File: config.mk
export PLATFORM = asap7
export DESIGN_NAME = event_log_flat
export DESIGN_NICKNAME = d
export VERILOG_FILES = /design/src/rtl/event_log_pkg.sv /design/src/rtl/event_log_if.sv /design/src/rtl/event_log_sync_fifo.sv /design/src/rtl/event_log.sv /design/src/flat_wrapper.sv
export SDC_FILE = /design/constraint.sdc
export NUM_CORES = 1
export LEC_CHECK = 0
export ABC_AREA = 1
export BUFFER_PORTS_ARGS = -buffer_cell BUFx2_ASAP7_75t_R
export CORE_AREA = 1 1 43.2 32.9
export CORNER = TC
export DETAILED_ROUTE_END_ITERATION = 7
export DIE_AREA = 0 0 44.2 33.9
export GPL_TIMING_DRIVEN = 0
export HOLD_SLACK_MARGIN = 3.0
export PLACE_DENSITY = 0.65
export SLEW_MARGIN = 10
export SYNTH_ARGS = -nofsm -noshare
export SYNTH_HDL_FRONTEND = slang
export SYNTH_HIERARCHICAL = 1
export SYNTH_MINIMUM_KEEP_SIZE = 0
export SYNTH_SLANG_ARGS = --single-unit
File: constraint.sdc
# times in ps, capacitances in fF
create_clock -name clk -period 848 [get_ports clk]
set_input_delay 169.6 -clock clk [delete_from_list [all_inputs] [get_ports clk]]
set_output_delay 169.6 -clock clk [all_outputs]
set_load 1 [all_outputs]
File: src/rtl/event_log_pkg.sv
// Shared constants for the event log: default geometry, drop-counter limits, entry layout.
package event_log_pkg;

  localparam int unsigned WIDTH_DEF    = 32;
  localparam int unsigned DEPTH_DEF    = 16;
  localparam int unsigned TS_WIDTH_DEF = 16;

  localparam int unsigned DROP_W = 8;
  localparam logic [DROP_W-1:0] DROP_SAT = DROP_W'(255);

  // Stored entry is {event word, timestamp}: event in the high field, timestamp low.
  localparam int unsigned ENTRY_W_DEF = WIDTH_DEF + TS_WIDTH_DEF;

  function automatic int unsigned entry_w(input int unsigned ev_w, input int unsigned ts_w);
    return ev_w + ts_w;
  endfunction

endpackage

File: src/rtl/event_log_if.sv
// Monitor/host-facing bundle of the event log: capture controls in, FIFO head and status out.
interface event_log_if import event_log_pkg::*; #(
  parameter int unsigned WIDTH    = WIDTH_DEF,
  parameter int unsigned DEPTH    = DEPTH_DEF,
  parameter int unsigned TS_WIDTH = TS_WIDTH_DEF
) ();

  localparam int unsigned CW = $clog2(DEPTH) + 1;

  logic                enable;
  logic                clear;
  logic [WIDTH-1:0]    i_event;
  logic                i_pop;
  logic                o_valid;
  logic [WIDTH-1:0]    o_event;
  logic [TS_WIDTH-1:0] o_timestamp;
  logic [CW-1:0]       o_count;
  logic                o_full;
  logic                o_empty;
  logic [DROP_W-1:0]   o_drop_ctr;

  modport master (
    output enable, clear, i_event, i_pop,
    input  o_valid, o_event, o_timestamp, o_count, o_full, o_empty, o_drop_ctr
  );

  modport slave (
    input  enable, clear, i_event, i_pop,
    output o_valid, o_event, o_timestamp, o_count, o_full, o_empty, o_drop_ctr
  );

endinterface

File: src/rtl/event_log_sync_fifo.sv
// Single-clock show-ahead FIFO with a separately tracked occupancy count.
module event_log_sync_fifo import event_log_pkg::*; #(
  parameter int unsigned DW    = ENTRY_W_DEF,
  parameter int unsigned DEPTH = DEPTH_DEF
) (
  input  logic                       clk,
  input  logic                       rst_n,
  input  logic                       clr,
  input  logic                       push,
  input  logic                       pop,
  input  logic [DW-1:0]              wdata,
  output logic [DW-1:0]              rdata,
  output logic [$clog2(DEPTH):0]     count,
  output logic                       full,
  output logic                       empty
);

  localparam int unsigned AW = $clog2(DEPTH);
  localparam int unsigned CW = AW + 1;

  logic [DW-1:0] mem [DEPTH];
  logic [AW-1:0] wr_ptr;
  logic [AW-1:0] rd_ptr;
  logic          push_eff;
  logic          pop_eff;

  assign full  = (count == CW'(DEPTH));
  assign empty = (count == '0);

  // A push into a full FIFO is only accepted when the head leaves in the same cycle.
  always_comb begin
    push_eff = 1'b0;
    pop_eff  = 1'b0;
    if (!clr) begin
      pop_eff  = pop && !empty;
      push_eff = push && (!full || pop_eff);
    end
  end

  // Pointers and occupancy; clear wins over any traffic in the same cycle.
  always_ff @(posedge clk or negedge rst_n) begin
    if (!rst_n) begin
      wr_ptr <= '0;
      rd_ptr <= '0;
      count  <= '0;
    end else if (clr) begin
      wr_ptr <= '0;
      rd_ptr <= '0;
      count  <= '0;
    end else begin
      if (push_eff) wr_ptr <= wr_ptr + AW'(1);
      if (pop_eff)  rd_ptr <= rd_ptr + AW'(1);
      case ({push_eff, pop_eff})
        2'b10:   count <= count + CW'(1);
        2'b01:   count <= count - CW'(1);
        default: count <= count;
      endcase
    end
  end

  // Storage write; contents are left stale on clear since the count masks them.
  always_ff @(posedge clk) begin
    if (push_eff) mem[wr_ptr] <= wdata;
  end

  // Head is shown combinationally and forced to zero while empty.
  assign rdata = empty ? '0 : mem[rd_ptr];

endmodule

File: src/rtl/event_log.sv
// Timestamped capture of non-zero monitor event words into a show-ahead FIFO.
module event_log import event_log_pkg::*; #(
  parameter int unsigned WIDTH    = WIDTH_DEF,
  parameter int unsigned DEPTH    = DEPTH_DEF,
  parameter int unsigned TS_WIDTH = TS_WIDTH_DEF
) (
  input  logic      clk,
  input  logic      reset,
  event_log_if.slave bus
);

  localparam int unsigned EW = entry_w(WIDTH, TS_WIDTH);
  localparam int unsigned CW = $clog2(DEPTH) + 1;

  logic [TS_WIDTH-1:0] ts;
  logic [DROP_W-1:0]   drop_ctr;
  logic                push_req;
  logic                drop;
  logic [EW-1:0]       wdata;
  logic [EW-1:0]       rdata;
  logic [CW-1:0]       count;
  logic                full;
  logic                empty;

  assign push_req = bus.enable && (bus.i_event != '0);
  assign wdata    = {bus.i_event, ts};
  // A full FIFO loses the event unless the head is popped in the same cycle.
  assign drop     = push_req && full && !bus.i_pop;

  event_log_sync_fifo #(
    .DW    (EW),
    .DEPTH (DEPTH)
  ) u_fifo (
    .clk   (clk),
    .rst_n (reset),
    .clr   (bus.clear),
    .push  (push_req),
    .pop   (bus.i_pop),
    .wdata (wdata),
    .rdata (rdata),
    .count (count),
    .full  (full),
    .empty (empty)
  );

  // Free-running timestamp, advancing only while capture is enabled.
  always_ff @(posedge clk or negedge reset) begin
    if (!reset) begin
      ts <= '0;
    end else if (bus.clear) begin
      ts <= '0;
    end else if (bus.enable) begin
      ts <= ts + TS_WIDTH'(1);
    end
  end

  // Saturating count of events lost to a full FIFO.
  always_ff @(posedge clk or negedge reset) begin
    if (!reset) begin
      drop_ctr <= '0;
    end else if (bus.clear) begin
      drop_ctr <= '0;
    end else if (drop && (drop_ctr != DROP_SAT)) begin
      drop_ctr <= drop_ctr + DROP_W'(1);
    end
  end

  assign bus.o_valid     = !empty;
  assign bus.o_event     = rdata[EW-1 -: WIDTH];
  assign bus.o_timestamp = rdata[TS_WIDTH-1:0];
  assign bus.o_count     = count;
  assign bus.o_full      = full;
  assign bus.o_empty     = empty;
  assign bus.o_drop_ctr  = drop_ctr;

endmodule

File: src/flat_wrapper.sv
// flat-port wrapper written by rule: the top's interface ports become plain ports
module event_log_flat import event_log_pkg::*;
#(
  parameter int unsigned WIDTH    = WIDTH_DEF,
  parameter int unsigned DEPTH    = DEPTH_DEF,
  parameter int unsigned TS_WIDTH = TS_WIDTH_DEF
)
  (clk, reset, bus_enable, bus_clear, bus_i_event, bus_i_pop, bus_o_valid, bus_o_event, bus_o_timestamp, bus_o_count, bus_o_full, bus_o_empty, bus_o_drop_ctr);
  event_log_if #(.WIDTH(WIDTH), .DEPTH(DEPTH), .TS_WIDTH(TS_WIDTH)) bus_i ();
  input  logic clk;
  input  logic reset;
  input wire logic [$bits(bus_i.enable)-1:0] bus_enable;
  input wire logic [$bits(bus_i.clear)-1:0] bus_clear;
  input wire logic [$bits(bus_i.i_event)-1:0] bus_i_event;
  input wire logic [$bits(bus_i.i_pop)-1:0] bus_i_pop;
  output wire logic [$bits(bus_i.o_valid)-1:0] bus_o_valid;
  output wire logic [$bits(bus_i.o_event)-1:0] bus_o_event;
  output wire logic [$bits(bus_i.o_timestamp)-1:0] bus_o_timestamp;
  output wire logic [$bits(bus_i.o_count)-1:0] bus_o_count;
  output wire logic [$bits(bus_i.o_full)-1:0] bus_o_full;
  output wire logic [$bits(bus_i.o_empty)-1:0] bus_o_empty;
  output wire logic [$bits(bus_i.o_drop_ctr)-1:0] bus_o_drop_ctr;
  assign bus_i.enable = bus_enable;
  assign bus_i.clear = bus_clear;
  assign bus_i.i_event = bus_i_event;
  assign bus_i.i_pop = bus_i_pop;
  assign bus_o_valid = bus_i.o_valid;
  assign bus_o_event = bus_i.o_event;
  assign bus_o_timestamp = bus_i.o_timestamp;
  assign bus_o_count = bus_i.o_count;
  assign bus_o_full = bus_i.o_full;
  assign bus_o_empty = bus_i.o_empty;
  assign bus_o_drop_ctr = bus_i.o_drop_ctr;
  event_log #(.WIDTH(WIDTH), .DEPTH(DEPTH), .TS_WIDTH(TS_WIDTH)) u_core (.clk(clk), .reset(reset), .bus(bus_i));
endmodule
-- Yosys cells after proc, flatten, opt, wreduce, memory -nomap -nowiden
Memories as Yosys holds them, arrays and structs flattened.
Cells that the tools add are included.
- register bits after elaboration: 37
- memory bits (writable): 768
- input port bits: 37
- output and inout bits: 64
- word-level logic and storage cells: 48
- memories kept: 1
- memory list (memory ; words ; width ; read ports ; clocked after Yosys merged registers in ; write ports ; line ; text):
    u_core.u_fifo.mem ; 16 ; 48 ; 1 ; 0 ; 1 ; event_log_sync_fifo.sv:21 ; logic [DW-1:0] mem [DEPTH];
- $add $sub $neg: 6
- eq/ne operators: 4
- mux-type cells: 15
- reductions and logical operators: 17
- operators with widths (kind ; number):
    48-bit 2-to-1 mux ; 1
    16-bit 2-to-1 mux ; 2
    32-bit nonzero test ; 1
    16-bit by 1-bit adder with 16-bit output (second input constant) ; 1
    4-bit 2-to-1 mux ; 4
    8-bit 2-to-1 mux ; 2
    5-bit case mux with 2 select lines ; 1
    4-bit by 1-bit adder with 4-bit output (second input constant) ; 2
    8-bit by 1-bit adder with 8-bit output (second input constant) ; 1
    8-bit inequality test (second input constant) ; 1
    2-bit nonzero test ; 4
    1-bit logical AND ; 6
    5-bit by 1-bit adder with 5-bit output (second input constant) ; 1
    5-bit == test (second input constant) ; 1
    5-bit zero test ; 1
    5-bit 2-to-1 mux ; 1
    5-bit by 1-bit subtractor with 5-bit output (second input constant) ; 1
    1-bit 2-to-1 mux ; 4
    1-bit zero test ; 3
    3-bit nonzero test ; 1
    2-bit by 1-bit == test with 1-bit output (second input constant) ; 1
    2-bit == test (second input constant) ; 1
    1-bit logical OR ; 1

-- Depth between registers and ports, before layout
Gate-level depths: netlist of run 1.
- depth in word-level cells: 9
- mapped depth: 16

-- Cells and area by module
The synthesis of run 1 kept the hierarchy.
- modules (own cells, without submodules) (module ; instances ; cells an instance ; area an instance (um^2)):
    event_log_sync_fifo ; 1 ; 4684 ; 639.275
    event_log ; 1 ; 197 ; 25.325

-- Least setup slack after synthesis of run 1
OpenSTA, ideal clock, no wires.
- path kind: input port to flip-flop
- from: input port bus_i_event[30]
- to: register u_core.u_fifo.count[3]
- library setup time: 26.5 ps
- arrival: 530.0 ps
- data required time: 821.5 ps
- setup slack: 291.4 ps
- stages on the path: 14
- buffers on the path: 0
- cells stage by stage: NOR2x1 NAND2x1 NOR2x1 AND2x2 AOI21x1 INVx1 AOI21x1 NOR2x1 INVx1 FAx1 FAx1 XNOR2x2 XOR2x2 OAI22x1
- cells in the longest elaborated chain, start to end: 7
- elaborated cells between the ends (all ways): 9
- classes of those cells: eq/ne: 2; mux: 3; reduce/logical: 4
- RTL lines (element ; line ; text):
    start: declaration ; flat_wrapper.sv:14 ; input wire logic [$bits(bus_i.i_event)-1:0] bus_i_event;
    32-bit nonzero test * ; event_log.sv:25 ; assign push_req = bus.enable && (bus.i_event != '0);
    1-bit logical AND * ; event_log.sv:25 ;
    named net u_core.push_req ; event_log.sv:17 ; logic push_req;
    1-bit logical AND * ; event_log_sync_fifo.sv:36 ; push_eff = push && (!full || pop_eff);
    1-bit 2-to-1 mux * ; event_log_sync_fifo.sv:34 ; if (!clr) begin
    2-bit by 1-bit == test with 1-bit output or 2-bit == test (tied branches) ; event_log_sync_fifo.sv:53 ; case ({push_eff, pop_eff})
    5-bit case mux with 2 select lines ; event_log_sync_fifo.sv:53 ;
    5-bit 2-to-1 mux ; event_log_sync_fifo.sv:46 ; end else if (clr) begin
    end signal: assignment ; event_log_sync_fifo.sv:54 ; 2'b10: count <= count + CW'(1);
    end signal: assignment ; event_log_sync_fifo.sv:55 ; 2'b01: count <= count - CW'(1);
    end signal: assignment ; event_log_sync_fifo.sv:56 ; default: count <= count;
    end: declaration ; event_log_sync_fifo.sv:13 ; output logic [$clog2(DEPTH):0] count,
Mark *: on every way through the listed nets, which the timed path passes. The rest lies on a longest branch.
A chain may end at the register's enable or synchronous reset.

-- Worst setup path in the final report of run 1
- from: register u_core.u_fifo.rd_ptr[1]
- to: output port bus_o_event[13]
- cells in the longest elaborated chain, start to end: 2
- RTL lines (element ; line ; text):
    start: declaration ; event_log_sync_fifo.sv:23 ; logic [AW-1:0] rd_ptr;
    start signal: assignment ; event_log_sync_fifo.sv:52 ; if (pop_eff) rd_ptr <= rd_ptr + AW'(1);
    memory 16 x 48 bit ; -- ;
    48-bit 2-to-1 mux ; event_log_sync_fifo.sv:67 ; assign rdata = empty ? '0 : mem[rd_ptr];
    end: declaration ; flat_wrapper.sv:17 ; output wire logic [$bits(bus_i.o_event)-1:0] bus_o_event;
Every way passes these cells.

==> impl_summary.md, run 1 <==
Run status
The flow ran to the end, and the final reports show no timing, DRC or antenna violations.

Synthesis
Synthesis handed over a netlist of 4881 instances. Sorting the synthesized cells by how often they occur yields 811 x NOR2x1, 768 x DFFHQNx1, 726 x OA21x2, 529 x NOR3x1, 446 x AO21x1. The synthesis warning total is 34. The async set or reset register ratio after synthesis is 0.0460. Of the post-synthesis cell area, the dominant cell type holds 0.337. The predominant post-synthesis flop cell is DFFHQNx1.

The cell type with the largest total area after synthesis is DFFHQNx1. The synthesized netlist contains 42 unique library cells. The share of the Yosys chip area taken by registers is 0.358. The average cell area after synthesis is 0.136 sq um. Counting flops and latches in the post-synthesis netlist gives 805. The synthesized cell area is 665 sq um.

The most repeated cell in the gate-level netlist after synthesis is NOR2x1. By area the synthesized netlist is led by DFFHQNx1 34%, NOR3x1 13%, OA21x2 11%.

Placed design
The half-perimeter wire length after placement is 14500 um. Buffers placed on the I/O ports in this run total 100. The instance count after placement with tap cells included is 5309. The final weighted congestion in routability-driven placement is 0.604.

Layout
The number of filler cells placed in the layout is 6946. In the final layout, the multi-input gates occupy 373 sq um. The sequential cell area is 238 sq um. The number of standard cells in the layout, taps in and fillers out is 5390. The number of diodes is 0. From synthesis to final layout, the design area changed by 5.80%. The number of nets in the layout is 5101.

At the end of the flow the core is filled with cells to 0.528. Of the cells placed in the final design, the portion with a size suffix greater than 1 is 0.333.

Floorplan
The vertical die dimension is 33.9 um. The floorplan has 117 rows. Measured along the x axis, the die boundary spans 44.2 um.

The initial utilization of the core area, before any placement, comes to 0.499. The die covers 1500 sq um. The core region is 1330 sq um.

The top-level I/O count is 101.

Worst setup path
For the worst setup path, the data arrival time is 568 ps. Of all nets on the critical path, the largest fanout is 10. The most common cell type on the critical path is BUFx2.

The kind of critical path is register to output port. The library cell contributing the largest single delay on the critical path is BUFx2. The worst path required time is 678 ps.

The nature of the critical path endpoint is an output port. The launch point of the critical path is u_core/u_fifo/rd_ptr[1]. In this design, the stage delay of the slowest critical-path cell is 66 ps.

In this run the critical register-to-register path is launched from u_core/u_fifo/count[1]. Traced cell by cell, the critical path runs through BUFx2, INVx1, BUFx2, BUFx2, BUFx2, OAI21x1, AO21x1, AO21x1, AOI21x1, BUFx2. The worst setup path is launched from a register.

Timing
The worst slew margin relative to its limit is 0.442. The post-route worst hold slack is 52.5 ps. Setup violations remaining at the end of the flow were counted as 0. The setup clock skew after layout is 13.5 ps. Setup repair after global routing left no endpoint under its margin.

In the final timing run, aggregate negative setup slack is 0 ps. The max-slew violation count is 0. The minimum period implied by the final worst setup slack is 738 ps. The number of failing hold endpoints at the final stage is 0. Dividing the final minimum period by the clock period gives 0.870. The actual slew at the worst max-slew pin is 179 ps. The maximum clock frequency is 1360 MHz.

Detailed routing
The detailed-route via count is 46700. Wires add up to 19300 um. In the final routing, the length of wire on M2 measures 7940 um. The remaining number of nets flagged by the antenna check after routing is 0. The detailed-routed wire length on M4 is 2450 um.

The post-route DRC violation count is 0. The violation count after the first detailed-route iteration is 647. The detailed-route wire length per cell is 3.57 um. The iteration count of the initial detailed-routing pass is 4. The length of routed M3 wiring is 8630 um. Using the TritonRoute via totals, the vias-per-cell ratio works out to 8.67.

GRT
Entering global routing, the biggest net connects 38 pins. The first global-routing pass estimated 26700 um of wire. The total global-route track usage is 0.149. The overflow left after global routing is 0. The via count of the first global-routing pass is 39800.

Power
Cell internal power was estimated by the tool at 0.00250 W. Of the total power, the share spent switching nets is 0.369. For this design the static power due to leakage is 675 nW.

The switching power is 0.00146 W. The share of power burned in registers is 0.354. The areal power density over the cells is 5620 nW/um^2.

The maximum VDD drop is 2.45 mV. The share of total power dissipated in the clock network is 0.237. Of the total power, combinational logic draws 0.409.

Clocking
The tree built by TritonCTS fans out to 805 sinks. The H-tree depth is 2. After clock tree synthesis, the setup repair step added 0 buffers. CTS placed an instance of BUFx8 at the clock tree root. The clock-pin slew reported for the worst setup and hold paths after clock tree synthesis is 19 ps. The total clock buffers created by CTS is 44. The count of hold-fix buffers inserted at cts is 0.

Counting along the longest clock path gives a buffer depth of 3. Clock latency on the worst-skew pair, taken at its later pin, is 110 ps. The CTS tree is done.

The post-cts repair resize count is 0.

Job
Max-cap violations in this run came to 0.

Min path
The min-delay analysis places its worst path in the category register to register. The worst hold path begins at u_core/u_fifo/mem[7][25].
[worst max-delay path, delay by kind of cell (launching register included)]
kind,cells,cell delay [ps]
buffers and inverters,6,273
flip-flops,1,56
AO/OA/AOI/OAI,4,99
[routing by layer]
layer  part of all wire  global-route usage  up-vias
M3                 0.45               0.282     2931
M4                 0.13              0.0545      209
M7                    0                   0        -
M6              0.00010                   0        0
M1                    -                   -    16800
M5                0.012              0.0146        2
M2                 0.41               0.379    26800
[flip-flops by register name, indices dropped and copies added, names as in the netlist]
signal                 count
u_core/ts                 16
u_core/u_fifo/mem        768
u_core/u_fifo/count        5
u_core/bus.o_drop_ctr      8
u_core/u_fifo/wr_ptr       4
u_core/u_fifo/rd_ptr       4
[through the flow]
step                      worst slack (ps)  instance area, sq um  total power [W]
after floorplan                        291                   666          0.00266
after global placement                 192                   682          0.00303
after detailed placement               189                   682          0.00304
after CTS                              121                   703          0.00394
after global routing                  97.3                   703          0.00405
final                                  110                   703          0.00395
[power by group through the flow]
stage | Sequential [W] | Clock, W | Combinational, W
floorplan | 0.00143 | 0 | 0.00123
global placement | 0.00144 | 0 | 0.00160
detailed placement | 0.00144 | 0 | 0.00160
CTS | 0.00140 | 0.000935 | 0.00160
global route | 0.00140 | 0.000968 | 0.00167
finish | 0.00140 | 0.000936 | 0.00162
[cell usage in the layout (no fill, tap or decap), types with 10 or more instances in the layout]
cell / netlist / routed
DFFHQNx1: 768 / 768
BUFx2: 383 / 490
NOR3x1: 529 / 529
BUFx16f: 0 / 40
AND3x1: 13 / 13
BUFx3: 61 / 61
AOI21x1: 204 / 204
TIEHIx1: 2 / 37
BUFx4f: 13 / 19
BUFx24: 0 / 10
OR3x1: 105 / 105
NAND2x2: 10 / 10
OA22x2: 96 / 96
AND2x2: 107 / 107
BUFx12f: 31 / 31
AO21x1: 446 / 446
OA21x2: 726 / 726
DFFASRHQNx1: 37 / 37
NOR2x1: 811 / 811
INVx1: 47 / 47
OAI21x1: 157 / 157
BUFx6f: 41 / 41
NAND2x1: 228 / 228
[cell families after synthesis]
kind of cell,after synthesis,synth area share
fa+ha+maj,2,0.000614
buf+inv,600,0.0803
simple gates,1827,0.303
other cells,2,0.000132
xor+xnor,9,0.00217
flops,805,0.358
compound gates,1636,0.256
[layout make-up]
cell class              count  share of cell area
plain buffers             544              0.0721
clock buffers              72              0.0286
clock inverters             9             0.00158
inverters                  56             0.00382
multi-input cells        3474               0.531
flip-flops and latches    805               0.338
well taps                 293              0.0122
tie cells                  37             0.00230
repair buffers            100              0.0104
[final timing paths]
kind / to / cells after the start / slack (ps)
min in group asynchronous: u_core/bus.o_drop_ctr[0] / 1 / 88
setup / recovery: bus_o_event[13] / 10 / 110
max in group asynchronous: u_core/u_fifo/rd_ptr[1] / 1 / 710
hold reg to reg: u_core/u_fifo/mem[7][25] / 1 / 53
hold / removal: u_core/u_fifo/mem[7][25] / 1 / 53
setup reg to reg: u_core/u_fifo/count[3] / 10 / 395
No activity file was read; power rests on OpenSTA's default activity.
==> run 2: changes to the inputs <==
--- a/config.mk
+++ b/config.mk
@@ -7,13 +7,15 @@
 export LEC_CHECK = 0
 export ABC_AREA = 1
 export BUFFER_PORTS_ARGS = -buffer_cell BUFx2_ASAP7_75t_R
+export CELL_PAD_IN_SITES_DETAIL_PLACEMENT = 0
+export CELL_PAD_IN_SITES_GLOBAL_PLACEMENT = 1
 export CORE_AREA = 1 1 43.2 32.9
 export CORNER = TC
 export DETAILED_ROUTE_END_ITERATION = 7
 export DIE_AREA = 0 0 44.2 33.9
 export GPL_TIMING_DRIVEN = 0
 export HOLD_SLACK_MARGIN = 3.0
-export PLACE_DENSITY = 0.65
+export PLACE_DENSITY = 0.8
 export SLEW_MARGIN = 10
 export SYNTH_ARGS = -nofsm -noshare
 export SYNTH_HDL_FRONTEND = slang
==> impl_summary.md, run 2 (synthesis results as in run 1) <==
Placed design
The half-perimeter wire length after placement is 14400 um. The final weighted congestion in routability-driven placement is 0.608. The area after detailed placement is 682 sq um. The number of buffers inserted by port buffering is 100.

Including well taps, the total number of placed cells is 5309.

Timing
Setup repair after global routing left no endpoint under its margin. At the pin with the least slew margin, the transition time is 200 ps. Between clock sinks in the finished design, the worst skew comes to 13.3 ps.

Setup violations remaining at the end of the flow were counted as 0. The post-route worst hold slack is 52.4 ps. The sum of negative setup slack is 0 ps.

The number of failing hold endpoints at the final stage was 0. The worst slew margin relative to its limit is 0.374. The max-slew violation count is 0.

The minimum period implied by the final worst setup slack is 731 ps. Timing would allow up to 1370 MHz. Of the available clock period, the critical path in the final layout requires 0.862.

Worst setup path
The endpoint of the worst setup timing path is bus_o_event[13]. The largest delay contributor family on the critical path is buffers and inverters. The kind of critical path is register to output port. For this design, the slowest cell found on the critical path is BUFx2. The worst-path maximum fanout is 10.

The critical path arrival is 561 ps. The worst register-to-register path begins at u_core/u_fifo/count[1]. Tracing the worst setup path back leads to its startpoint at u_core/u_fifo/rd_ptr[1]. At the worst endpoint, the required time is 678 ps. STA classifies the critical path endpoint as an output port.

The largest stage delay on the critical path is 65 ps. The number of cells on the critical path is 10. The critical path contains buffers and inverters numbering 6 combined. The setup slack of the most critical reg-to-reg path is 396 ps. The most common cell type on the critical path is BUFx2. The type of origin of the critical path is a register. The critical path goes through BUFx2, INVx1, BUFx2, BUFx2, BUFx2, OAI21x1, AO21x1, AO21x1, AOI21x1, BUFx2. The terminus of the critical flop-to-flop path is u_core/u_fifo/count[3].

The depth of the worst register-to-register path is 10.

Layout
The commonest non-fill, non-tap cell in the layout is NOR2x1. The final cell area excluding filler cells is 700 sq um. At the end of the flow, the number of nets in the layout was 5101. The number of diodes is 0. The growth of design area from synthesis to finish is 5.36%. Measured on the finished design, the core utilization comes to 0.526. The register with the most flip-flops is u_core/u_fifo/mem. For this run, the number of standard cells in the final layout without fillers is 5386. The top cell types in the final layout, fill and taps aside, are 811 x NOR2x1, 768 x DFFHQNx1, 726 x OA21x2.

The flip-flop count of the largest register after layout is 768. Of the cells placed in the final design, the portion with a size suffix greater than 1 is 0.332.

Power
Power spread over the standard cell area amounts to 5520 nW/um^2. The maximum VDD drop is 2.20 mV. The leakage power is 670 nW.

Detailed routing
The remaining number of nets flagged by the antenna check after routing is 0. In the detailed route, the total length drawn on M4 is 2440 um. The violation count after the first detailed-route iteration is 734. After detailed routing, the average wire length per cell comes to 3.55 um.

Wires add up to 19100 um. The total routed wire length on the M2 layer is 7910 um. The detailed-route via count is 47100. The iteration count of the initial detailed-routing pass is 4.

In the routed design, unresolved DRC markers number 0. The length of routed M3 wiring is 8540 um. In the routed layout, each cell is associated on average with a via count of 8.74.

Clocking
The CTS tree is done. The tree is rooted in a BUFx8. The H-tree depth is 2. After clock tree synthesis, the repair step resized 0 gates. The TritonCTS sink count is 805. At the later pin of the worst-skew pair, clock insertion delay measures 106 ps. The count of hold-fix buffers inserted at cts is 0.

The total clock buffers created by CTS is 44. No sink is reached through more buffers than the 3 on the longest clock path. The clock-pin slew reported for the worst setup and hold paths after clock tree synthesis is 18 ps. In this run the post-CTS setup repair buffer count came out at 0.

Min path
The class of the tightest hold or removal check is register to register. In this run the most critical hold path is launched from u_core/u_fifo/mem[7][47].

Floorplan
The total die area is 1500 sq um. The floorplan step set the die width to 44.2 um. The top-level I/O count is 101.

The die is 33.9 um tall. The row count is 117. The initial utilization of the core area, before any placement, comes to 0.499. The area of the core is 1330 sq um.

GRT
The first-pass GRT wire length is 26500 um. Global routing finished with a remaining overflow of 0. The total global-route track usage is 0.148. The via count of the first global-routing pass is 39500. Entering global routing, the biggest net connects 38 pins.

Job
Across the run, the number of max-cap violations was 0.

Run status
The flow ran to the end, and the final reports show no timing, DRC or antenna violations.
-- run 2: report_power, final --
group,leakage [nW],internal (W),switching (W),total [W]
Combinational,472,0.000661,0.000959,0.00162
Clock,27.9,0.000436,0.000412,0.000849
Sequential,171,0.00133,0.0000718,0.00140
Total,670,0.00242,0.00144,0.00387
-- run 2: metrics by stage --
step                      power (W)  worst slack (ps)
final                       0.00387               117
after global routing        0.00396               114
after CTS                   0.00385               133
after detailed placement    0.00304               189
after global placement      0.00303               192
after floorplan             0.00266               291
-- run 2: how the worst min path moves through the flow --
stage / end / slack, ps / cells after the start
after CTS: u_core/u_fifo/mem[7][47] / 52 / 1
after global routing: u_core/u_fifo/mem[7][25] / 54 / 1
after detailed placement: u_core/u_fifo/mem[7][47] / 52 / 1
after floorplan: u_core/u_fifo/mem[7][47] / 51 / 1
final: u_core/u_fifo/mem[7][47] / 52 / 1
after global placement: u_core/u_fifo/mem[7][47] / 52 / 1
-- run 2: worst reg2reg max path, stage delays in order (launching register included) --
cell,delay (ps)
DFFASRHQNx1,86
NAND2x2,34
NOR3x2,24
AOI21x1,52
NOR2x1,46
INVx1,23
FAx1,38
FAx1,41
XNOR2x2,42
XOR2x2,27
OAI22x1,14
-- run 2: metal layers --
| layer | share of wire | GRT usage |
|---|---|---|
| M6 | 0.00016 | 0 |
| M2 | 0.41 | 0.382 |
| M4 | 0.13 | 0.0505 |
| M7 | 0 | 0 |
| M3 | 0.45 | 0.279 |
| M5 | 0.012 | 0.0133 |
-- run 2: final cells by class --
type,count,area [sq um]
sequential,805,238
fill,6849,632
inverter,56,2.68
buffer,544,50.7
multi-input combinational,3474,373
timing repair buffer,100,7.29
clock inverter,8,0.656
tie,37,1.62
tap,293,8.54
clock buffer,69,17.6
==> run 3: changes to the inputs <==
--- a/config.mk
+++ b/config.mk
@@ -9,10 +9,10 @@
 export BUFFER_PORTS_ARGS = -buffer_cell BUFx2_ASAP7_75t_R
 export CELL_PAD_IN_SITES_DETAIL_PLACEMENT = 0
 export CELL_PAD_IN_SITES_GLOBAL_PLACEMENT = 1
-export CORE_AREA = 1 1 43.2 32.9
+export CORE_AREA = 1 1 37.6 37.8
 export CORNER = TC
 export DETAILED_ROUTE_END_ITERATION = 7
-export DIE_AREA = 0 0 44.2 33.9
+export DIE_AREA = 0 0 38.6 38.8
 export GPL_TIMING_DRIVEN = 0
 export HOLD_SLACK_MARGIN = 3.0
 export PLACE_DENSITY = 0.8
==> impl_summary.md, run 3 (synthesis results as in run 1) <==
Timing
Setup repair after global routing left no endpoint under its margin. The max-slew violation count is 0. For this run, the top clock speed supported by timing is 1380 MHz. The worst path needs 726 ps of the cycle, external delays included. At the pin with the least slew margin, the transition time is 202 ps. The setup clock skew after layout is 13.3 ps. The tightest hold path in the finished design has a slack of 52.5 ps. The sum of negative setup slack is 0 ps. Dividing the final minimum period by the clock period gives 0.856. Setup violations remaining at the end of the flow were counted as 0.

The worst slew margin relative to its limit is 0.368. The number of failing hold endpoints at the final stage is 0.

Detailed routing
For this run, design rule violations remaining after detail routing come to 0. The iteration count of the initial detailed-routing pass is 4. The per-cell via count in the routed design is 8.59.

In this run the remaining antenna-violating nets after routing total 0. The detailed-route wire length per cell is 3.54 um. The final layout contains routed wiring with a total length of 19200 um. In the final routing, the length of wire on M2 measures 7500 um.

The detailed router placed 46800 vias in this run. The first routing iteration left 636 violations. The length of routed M3 wiring is 9360 um. The detailed-routed wire length on M4 is 2080 um.

GRT
Summed over all layers, the global routing overflow is 0. The via count of the first global-routing pass is 40400. The first-pass GRT wire length is 26800 um. The largest net degree at the start of global routing is 38. The total global-route track usage is 0.149.

Clocking
The clock root buffer master is BUFx8. The H-tree depth is 2. CTS saw 805 sinks. The clock-pin slew reported for the worst setup and hold paths after clock tree synthesis is 17 ps. The number of setup buffers added after CTS is 0. The CTS tree is done. The worst-case clock buffer depth is 3.

The total clock buffers created by CTS is 46. The insertion delay to the later sink of the worst-skew pair is 108 ps. Buffers inserted to repair hold after CTS numbered 0. The post-cts repair resize count is 0.

Layout
For this run, the post-layout net count is 5103. The utilization after layout is 0.524. The library cell used most frequently in the layout, excluding fill and tap cells, is NOR2x1. The proportion of layout cells with a drive suffix above 1 is 0.333. The growth of design area from synthesis to finish is 5.85%. The register with the most flip-flops in the layout has 768 of them. Leaving out fill and tap cells, the most frequent cells in the layout are 811 x NOR2x1, 768 x DFFHQNx1, 726 x OA21x2.

Counting flops per register, the top entry is u_core/u_fifo/mem. 0 antenna diodes ended up in the layout. The number of standard cells in the layout, taps in and fillers out is 5442.

Floorplan
For this configuration, the core starts out at a cell density of 0.495. The total die area is 1500 sq um. The die width is 38.6 um. The vertical die dimension is 38.8 um. The top-level I/O count is 101.

The floorplan has 136 rows. The region available for standard cell placement spans 1340 sq um.

Worst setup path
Along the worst path, the maximum fanout reaches 10. STA puts the critical path data required time at 678 ps. By startpoint and endpoint, the worst setup path is classified as register to output port.

The nature of the critical path endpoint is an output port. Data on the critical path arrives at its endpoint at 556 ps. STA classifies the critical path startpoint as a register.

Placed design
The number of buffers inserted by port buffering is 100. Once placement completed, the tool counted placed cells totaling 5357. The congestion estimate from routability-driven global placement came to 0.622. The wire-length estimate of the detail-placed layout is 14200 um.

Power
The worst-case IR drop observed on VDD is 2.18 mV. The areal power density over the cells is 5560 nW/um^2. Power comes to 0.00391 W. The analysis attributes to cell leakage a power of 673 nW.

Run status
The flow ran to the end, and the final reports show no timing, DRC or antenna violations.

Job
Across the run, the number of max-cap violations was 0.

Min path
In this run the worst hold path is classified as register to register.
run 3: cell types whose count changed in the layout (fill, tap and decap cells not counted), sizes merged:
| cell | delta |
|---|---|
| INV | +5 |
| BUF | +3 |
run 3: through the flow:
stage,instance area [sq um],setup slack (ps)
after floorplan,666,291
after global placement,683,198
after detailed placement,683,197
after CTS,704,131
after global routing,704,109
final,704,122
run 3: routing by layer:
| metal | global-route usage | vias up | share of wire |
|---|---|---|---|
| M3 | 0.306 | 2847 | 0.49 |
| M4 | 0.0384 | 230 | 0.11 |
| M6 | 0 | 0 | 0.00026 |
| M1 | - | 16800 | - |
| M2 | 0.365 | 26900 | 0.39 |
| M5 | 0.0164 | 2 | 0.015 |
| M7 | 0 | - | 0 |
run 3: worst max-delay path: stages, from the launching register on:
cell         delay (ps)
DFFASRHQNx1          55
BUFx2                42
INVx1                28
BUFx2                49
BUFx2                64
BUFx2                65
OAI21x1              22
AO21x1               28
AO21x1               25
AOI21x1              18
BUFx2                27
run 3: report_power, final:
group          switching, W  total (W)  internal [W]
sequential        0.0000708    0.00140       0.00133
clock              0.000424   0.000899      0.000475
combinational      0.000952    0.00161      0.000660
run 3: final timing paths:
path,cells after the start,start,slack (ps),to
worst max register to register,10,u_core/u_fifo/count[1],396,u_core/u_fifo/count[3]
worst min register to register,1,u_core/u_fifo/mem[7][47],52,u_core/u_fifo/mem[7][47]
min in group asynchronous,1,reset,84,u_core/ts[7]
max in group asynchronous,1,reset,701,u_core/u_fifo/rd_ptr[3]
worst max-delay path,10,u_core/u_fifo/rd_ptr[1],122,bus_o_event[13]
worst min-delay path,1,u_core/u_fifo/mem[7][47],52,u_core/u_fifo/mem[7][47]
run 3: area by class of cell:
type / instances / area, sq um
Fill cell: 7003 / 639
Inverter: 56 / 2.68
Buffer: 544 / 50.7
Timing Repair Buffer: 100 / 7.29
Tie cell: 37 / 1.62
Clock inverter: 13 / 1.08
Multi-Input combinational cell: 3474 / 373
Sequential cell: 805 / 238
Tap cell: 341 / 9.94
Clock buffer: 72 / 19.1
